**config.mk**
```make
export PLATFORM = ihp-sg13g2
export DESIGN_NAME = calcn_core
export DESIGN_NICKNAME = d
export VERILOG_FILES = /design/src/rtl/calcn_pkg.sv /design/src/rtl/calcn_port_queue.sv /design/src/rtl/calcn_core.sv
export SDC_FILE = /design/constraint.sdc
export NUM_CORES = 2
export LEC_CHECK = 0
export BUFFER_PORTS_ARGS = -buffer_cell sg13g2_buf_2
export CORE_UTILIZATION = 55
export DETAILED_ROUTE_END_ITERATION = 8
export PLACE_DENSITY_LB_ADDON = 0.3
export SETUP_SLACK_MARGIN = 0.5
export SYNTH_ARGS = -nofsm -noshare
export SYNTH_HDL_FRONTEND = slang
export SYNTH_HIERARCHICAL = 1
export SYNTH_SLANG_ARGS = --single-unit
```
**constraint.sdc**
```tcl
create_clock -name c_clk -period 3.24 [get_ports c_clk]
set_input_delay 0.648 -clock c_clk [delete_from_list [all_inputs] [get_ports c_clk]]
set_output_delay 0.648 -clock c_clk [all_outputs]
set_load 0.02 [all_outputs]
```
**src/rtl/calcn_pkg.sv**
```systemverilog
// Shared types, widths and the single-cycle ALU for the calcn N-port datapath.
// Request storage uses these package widths; the core's DATA_W/TAG_W must match them.
package calcn_pkg;

    localparam int unsigned CALCN_DATA_W = 32;
    localparam int unsigned CALCN_TAG_W  = 2;
    localparam int unsigned CALCN_CMD_W  = 4;
    localparam int unsigned SHAMT_W      = $clog2(CALCN_DATA_W);

    typedef enum logic [CALCN_CMD_W-1:0] {
        CmdNop = 4'd0,
        CmdAdd = 4'd1,
        CmdSub = 4'd2,
        CmdShl = 4'd5,
        CmdShr = 4'd6
    } cmd_e;

    typedef enum logic [1:0] {
        RespNone = 2'd0,
        RespOk   = 2'd1,
        RespOvf  = 2'd2,
        RespInv  = 2'd3
    } resp_e;

    // cmd is kept as a raw vector so undefined opcodes survive the queue intact
    typedef struct packed {
        logic [CALCN_CMD_W-1:0]  cmd;
        logic [CALCN_TAG_W-1:0]  tag;
        logic [CALCN_DATA_W-1:0] op1;
        logic [CALCN_DATA_W-1:0] op2;
    } calcn_req_t;

    typedef struct packed {
        resp_e                   resp;
        logic [CALCN_DATA_W-1:0] data;
    } alu_res_t;

    function automatic alu_res_t calcn_alu(input logic [CALCN_CMD_W-1:0]  cmd,
                                           input logic [CALCN_DATA_W-1:0] op1,
                                           input logic [CALCN_DATA_W-1:0] op2);
        alu_res_t                res;
        logic [CALCN_DATA_W:0]   sum;
        logic [SHAMT_W-1:0]      shamt;
        res.resp = RespInv;
        res.data = '0;
        sum      = {1'b0, op1} + {1'b0, op2};
        shamt    = op2[SHAMT_W-1:0];
        case (cmd)
            CmdNop: res.resp = RespNone;
            CmdAdd: begin
                if (sum[CALCN_DATA_W]) begin
                    res.resp = RespOvf;
                end else begin
                    res.resp = RespOk;
                    res.data = sum[CALCN_DATA_W-1:0];
                end
            end
            CmdSub: begin
                if (op1 < op2) begin
                    res.resp = RespOvf;
                end else begin
                    res.resp = RespOk;
                    res.data = op1 - op2;
                end
            end
            CmdShl: begin
                res.resp = RespOk;
                res.data = op1 << shamt;
            end
            CmdShr: begin
                res.resp = RespOk;
                res.data = op1 >> shamt;
            end
            default: begin
                res.resp = RespInv;
                res.data = '0;
            end
        endcase
        return res;
    endfunction

endpackage

```
**src/rtl/calcn_port_queue.sv**
```systemverilog
// One request port: two-cycle capture FSM feeding a FIFO, with a registered full flag.
module calcn_port_queue
    import calcn_pkg::*;
#(
    parameter int unsigned FIFO_DEPTH = 4
) (
    input  logic                    c_clk,
    input  logic                    reset,
    input  logic [CALCN_CMD_W-1:0]  cmd_i,
    input  logic [CALCN_DATA_W-1:0] data_i,
    input  logic [CALCN_TAG_W-1:0]  tag_i,
    input  logic                    pop_i,
    output logic                    busy_o,
    output logic                    empty_o,
    output calcn_req_t              head_o
);

    localparam int unsigned PtrW = $clog2(FIFO_DEPTH);
    localparam logic [PtrW:0] Full = (PtrW + 1)'(FIFO_DEPTH);

    typedef enum logic [0:0] {StIdle, StOp2} cap_state_e;

    cap_state_e              state_q;
    logic [CALCN_CMD_W-1:0]  cmd_q;
    logic [CALCN_TAG_W-1:0]  tag_q;
    logic [CALCN_DATA_W-1:0] op1_q;
    calcn_req_t              mem_q [FIFO_DEPTH];
    logic [PtrW-1:0]         wptr_q;
    logic [PtrW-1:0]         rptr_q;
    logic [PtrW:0]           count_q;
    logic [PtrW:0]           count_d;
    logic                    busy_q;
    logic                    push;

    // The IDLE check reserved a slot one cycle ago; only pops happened since.
    assign push = (state_q == StOp2);

    always_comb begin
        count_d = count_q;
        if (push && !pop_i) begin
            count_d = count_q + 1'b1;
        end else if (!push && pop_i) begin
            count_d = count_q - 1'b1;
        end
    end

    always_ff @(posedge c_clk) begin
        if (!reset) begin
            state_q <= StIdle;
            cmd_q   <= '0;
            tag_q   <= '0;
            op1_q   <= '0;
            wptr_q  <= '0;
            rptr_q  <= '0;
            count_q <= '0;
            busy_q  <= 1'b0;
        end else begin
            unique case (state_q)
                StIdle: begin
                    if ((cmd_i != '0) && !busy_q) begin
                        cmd_q   <= cmd_i;
                        tag_q   <= tag_i;
                        op1_q   <= data_i;
                        state_q <= StOp2;
                    end
                end
                StOp2: begin
                    mem_q[wptr_q] <= '{cmd: cmd_q, tag: tag_q, op1: op1_q, op2: data_i};
                    wptr_q        <= wptr_q + 1'b1;
                    state_q       <= StIdle;
                end
                default: state_q <= StIdle;
            endcase
            if (pop_i) begin
                rptr_q <= rptr_q + 1'b1;
            end
            count_q <= count_d;
            busy_q  <= (count_d == Full);
        end
    end

    assign busy_o  = busy_q;
    assign empty_o = (count_q == '0);
    assign head_o  = mem_q[rptr_q];

endmodule

```
**src/rtl/calcn_core.sv**
```systemverilog
// N-port calculator: per-port request queues, round-robin issue to one shared ALU,
// and a registered response demux back to the originating port.
module calcn_core
    import calcn_pkg::*;
#(
    parameter int unsigned NUM_PORTS  = 4,
    parameter int unsigned DATA_W     = CALCN_DATA_W,
    parameter int unsigned TAG_W      = CALCN_TAG_W,
    parameter int unsigned FIFO_DEPTH = 4
) (
    input  logic                               c_clk,
    input  logic                               reset,
    input  logic [NUM_PORTS-1:0][3:0]          req_cmd_in,
    input  logic [NUM_PORTS-1:0][DATA_W-1:0]   req_data_in,
    input  logic [NUM_PORTS-1:0][TAG_W-1:0]    req_tag_in,
    output logic [NUM_PORTS-1:0]               req_busy,
    output logic [NUM_PORTS-1:0][1:0]          out_resp,
    output logic [NUM_PORTS-1:0][DATA_W-1:0]   out_data,
    output logic [NUM_PORTS-1:0][TAG_W-1:0]    out_tag
);

    localparam int unsigned PortW = (NUM_PORTS > 1) ? $clog2(NUM_PORTS) : 1;

    logic [NUM_PORTS-1:0] empty;
    logic [NUM_PORTS-1:0] pop;
    calcn_req_t           heads [NUM_PORTS];

    // ptr_q is the first port searched next cycle, i.e. last grant + 1.
    logic [PortW-1:0] ptr_q;
    logic [PortW-1:0] ptr_d;
    logic [PortW-1:0] gnt_idx;
    logic             gnt_valid;
    calcn_req_t       gnt_req;
    alu_res_t         alu_res;

    always_comb begin
        logic [PortW-1:0] cand;
        cand      = '0;
        gnt_valid = 1'b0;
        gnt_idx   = '0;
        for (int unsigned i = 0; i < NUM_PORTS; i++) begin
            cand = PortW'((32'(ptr_q) + i) % NUM_PORTS);
            if (!gnt_valid && !empty[cand]) begin
                gnt_valid = 1'b1;
                gnt_idx   = cand;
            end
        end
    end

    always_comb begin
        ptr_d = ptr_q;
        if (gnt_valid) begin
            ptr_d = PortW'((32'(gnt_idx) + 1) % NUM_PORTS);
        end
    end

    always_ff @(posedge c_clk) begin
        if (!reset) begin
            ptr_q <= '0;
        end else begin
            ptr_q <= ptr_d;
        end
    end

    assign gnt_req = heads[gnt_idx];
    assign alu_res = calcn_alu(gnt_req.cmd, gnt_req.op1, gnt_req.op2);

    for (genvar p = 0; p < NUM_PORTS; p++) begin : g_port
        logic [1:0]        resp_q;
        logic [DATA_W-1:0] data_q;
        logic [TAG_W-1:0]  tag_q;

        calcn_port_queue #(
            .FIFO_DEPTH (FIFO_DEPTH)
        ) u_queue (
            .c_clk   (c_clk),
            .reset   (reset),
            .cmd_i   (req_cmd_in[p]),
            .data_i  (req_data_in[p]),
            .tag_i   (req_tag_in[p]),
            .pop_i   (pop[p]),
            .busy_o  (req_busy[p]),
            .empty_o (empty[p]),
            .head_o  (heads[p])
        );

        assign pop[p] = gnt_valid && (gnt_idx == PortW'(p));

        // Responses are one-cycle pulses; idle ports drive all zeros.
        always_ff @(posedge c_clk) begin
            if (!reset) begin
                resp_q <= '0;
                data_q <= '0;
                tag_q  <= '0;
            end else if (pop[p]) begin
                resp_q <= alu_res.resp;
                data_q <= alu_res.data;
                tag_q  <= gnt_req.tag;
            end else begin
                resp_q <= '0;
                data_q <= '0;
                tag_q  <= '0;
            end
        end

        assign out_resp[p] = resp_q;
        assign out_data[p] = data_q;
        assign out_tag[p]  = tag_q;
    end

endmodule

```
==> summary.md <==
| Metric | Value |
|---|---|
| Crit path launch | `g_port[3].u_queue/count_q[2]` |
| TNS Setup | `-42,960 ps` |
| Crit path DAT | `4040 ps` |
| # hold bufs at CTS | `0` |
| Critical Path RT | `3570 ps` |
| FF-to-FF setup slack | `-460 ps` |
| WP buf/inv | `24` |
| Inserted Clock Buffers | `232` |
| Critical R2R Capture | `g_port[3].data_q[4]` |
| Residual DRC | `0` |
| Total Routing Usage GR | `0.130` |
| Critical path's most frequent cell | `buf_1` |
| Routability-driven placement congestion ratio | `0.539` |
| CP Depth | `36` |
| Delay-heaviest family, CP | `buffers and inverters` |
| CP max stage cell | `mux4_1` |
| Pin count of the biggest net entering global routing | `17` |
| Crit path to | `g_port[3].data_q[4]` |
| Worst-Skew Late Latency | `470 ps` |
| First-pass GRT wire length | `408 mm` |
| Number of max-cap violations | `0` |
| Tightest Pin Transition | `599 ps` |
| Worst min path class | `reg -> reg` |
| 1st-iter DRT viols | `2,928` |
| Area delta synth->final | `22.2%` |
| Post-route ant nets | `0` |
| Final hold violation count | `0` |
| Vias per cell | `6.08` |
| Clock Tree Root | `buf_16` |
| Via count | `47.9k` |
| Post-detailed-route wirelength per cell | `36.1 µm` |
| Vias in the first global route | `50.4k` |
| CTS clk-pin slew, worst paths | `20 ps` |
| CP startpoint kind | `flop` |
| Min Tclk post-route | `3700 ps` |
| Final HPWL DP | `226 mm` |
| Initial antenna violation count | `12` |
| Slew Viols, Final | `0` |
| Cell count after synthesis | `5,209` |
| Failing checks | `max-fanout violations, negative setup slack` |
| Fin crit share | `1.14` |
| Placed instance count | `7,529` |
| Peak Freq | `270 MHz` |
| Slew margin rel. | `0.761` |
| Mapped Area | `131,000 µm²` |
| CTS H-Tree Depth | `5` |
| IO Port Bufs | `301` |
| Final setup viols | `136` |
| Max-fanout violation count | `1` |
| RR Startpoint | `g_port[3].u_queue/count_q[2]` |
| Crit path max fanout | `6` |
| Sequential element share of the synthesized area | `0.546` |
| Die height | `523 µm` |
| #FFs+latches synth | `1,462` |
| Status | `finished, violations left` |
| # rows | `128` |
| Mean Syn Cell Area | `25.2 µm²` |
| Max incr delay on CP | `260 ps` |
| Die W | `523 µm` |
| Post-Route Skew | `53.0 ps` |
| Die footprint | `274,000 µm²` |
| Longest Clk Path Bufs | `4` |
| Syn. warnings | `7` |
| Sink Count | `1,462` |
| # IOs | `302` |
| TAP cells | `0` |
| Top FF cell, synth | `dfrbpq_1` |
| CP endpoint kind | `flop` |
| Routed wire length | `285 mm` |
| Critical setup path kind | `reg -> reg` |
| CTS tree | `built` |
| Final cell count without fillers | `7,877` |
| Place WS | `-475 ps` |
| Placeable core area | `236,000 µm²` |
| Post-synthesis cell type count | `42` |
| Gr ovfl total | `0` |
| Final Util | `0.679` |
| Initial core utilization | `0.556` |
| DRT Pass-1 Iters | `5` |
| Share of cells above drive strength 1 | `0.134` |
| Post-route setup slack | `-463 ps` |
| RSZ-0062 raised after global routing | `yes` |
| Reg2reg path depth | `36` |
| Fin nets | `8,021` |
-- repair_timing --
item | 4_1_cts | 5_1_grt
cloned | 0 | 0
setup endpoints to repair | 136 | 136
setup buffers | 59 | 45
resized for setup | 69 | 124
pin swaps | 59 | 74
-- per-stage QoR --
step	instance area (µm²)	hold WS, ps
finish	160000	314
global route	160000	150
CTS	159000	282
detailed placement	147000	307
global placement	147000	281
floorplan	142000	262
-- worst min path at each step --
| stage | start | end | slack, ps | cells after the start |
|---|---|---|---|---|
| final | g_port[3].u_queue/mem_q[1][34] | g_port[3].u_queue/mem_q[1][34] | 310 | 1 |
| after floorplan | g_port[2].u_queue/mem_q[3][69] | g_port[2].u_queue/mem_q[3][69] | 260 | 2 |
| after global routing | req_data_in[94] | g_port[2].u_queue/mem_q[2][30] | 150 | 2 |
| after detailed placement | g_port[2].u_queue/mem_q[3][69] | g_port[2].u_queue/mem_q[3][69] | 310 | 2 |
| after CTS | req_data_in[20] | g_port[0].u_queue/mem_q[1][20] | 280 | 2 |
| after global placement | g_port[2].u_queue/mem_q[3][69] | g_port[2].u_queue/mem_q[3][69] | 280 | 2 |
-- metal layers --
metal	vias to the layer above	global-route usage	wire length, µm
Metal5	-	0.00250	1920
Metal4	78	0.00460	12400
Metal3	1433	0.224	133000
Metal2	22242	0.295	137000
Metal1	24160	-	-
-- registers in the layout (all words and copies together) (netlist names), named ones only --
register,flops
g_port.data_q,128
g_port.resp_q,8
g_port.tag_q,8
g_port.u_queue/busy_o,4
g_port.u_queue/cmd_q,16
g_port.u_queue/count_q,12
g_port.u_queue/mem_q,1120
g_port.u_queue/op1_q,128
g_port.u_queue/push,4
g_port.u_queue/rptr_q,8
g_port.u_queue/tag_q,8
g_port.u_queue/wptr_q,8
ptr_q,2
-- cells in the final DEF (no fill, tap or decap), drive strengths merged --
master        n
a21o         46
a21oi       125
a221oi       41
a22oi        51
and2        219
and3         16
and4          4
antennanp     1
buf        1676
dfrbpq     1462
inv         102
mux2       1341
mux4        365
nand2       142
nand2b       48
nand3        55
nand3b        2
nand4        14
nor2        274
nor2b       114
nor3         53
nor4         10
o21ai       135
or2          26
or3           5
or4           2
tiehi      1462
xnor2        60
xor2         26
-- Yosys cell counts (all sizes together) (10+ instances only) --
cell type / n / share of area
nand2b: 48 / 0.0033
a21o: 46 / 0.0045
nand3: 55 / 0.0038
mux2: 1341 / 0.19
inv: 100 / 0.0041
nor3: 53 / 0.0040
and3: 16 / 0.0015
nand2: 142 / 0.0079
buf: 466 / 0.052
dfrbpq: 1462 / 0.55
nor4: 10 / 0.0012
mux4: 365 / 0.11
a21oi: 125 / 0.0089
a22oi: 51 / 0.0042
xnor2: 60 / 0.0066
a221oi: 41 / 0.0045
and2: 219 / 0.015
nand4: 14 / 0.0012
nor2b: 114 / 0.0081
or2: 26 / 0.0019
o21ai: 135 / 0.0093
nor2: 274 / 0.015
xor2: 26 / 0.0029
-- cell families (layout without fill, tap and decap cells) --
logic type | count (synthesis) | count (layout) | synth area share
compound gates | 398 | 398 | 0.0314
flops | 1462 | 1462 | 0.546
buf+inv | 568 | 1778 | 0.0561
xor+xnor | 86 | 86 | 0.00952
mux | 1706 | 1706 | 0.292
other cells | 5 | 1463 | 0.000277
simple gates | 984 | 984 | 0.0646
-- area by class of cell --
type,count,area [µm²]
Tie cell,1462,10600
Clock inverter,2,10.9
Antenna cell,1,5.44
Clock buffer,241,10900
Multi-Input combinational cell,3174,52600
Inverter,100,544
Fill cell,9954,75600
Timing Repair Buffer,1435,14000
Sequential cell,1462,71600
Power is left out: the tool's default activity adds up to more than one toggle a clock period on the data nets, which glitch-free logic cannot reach.
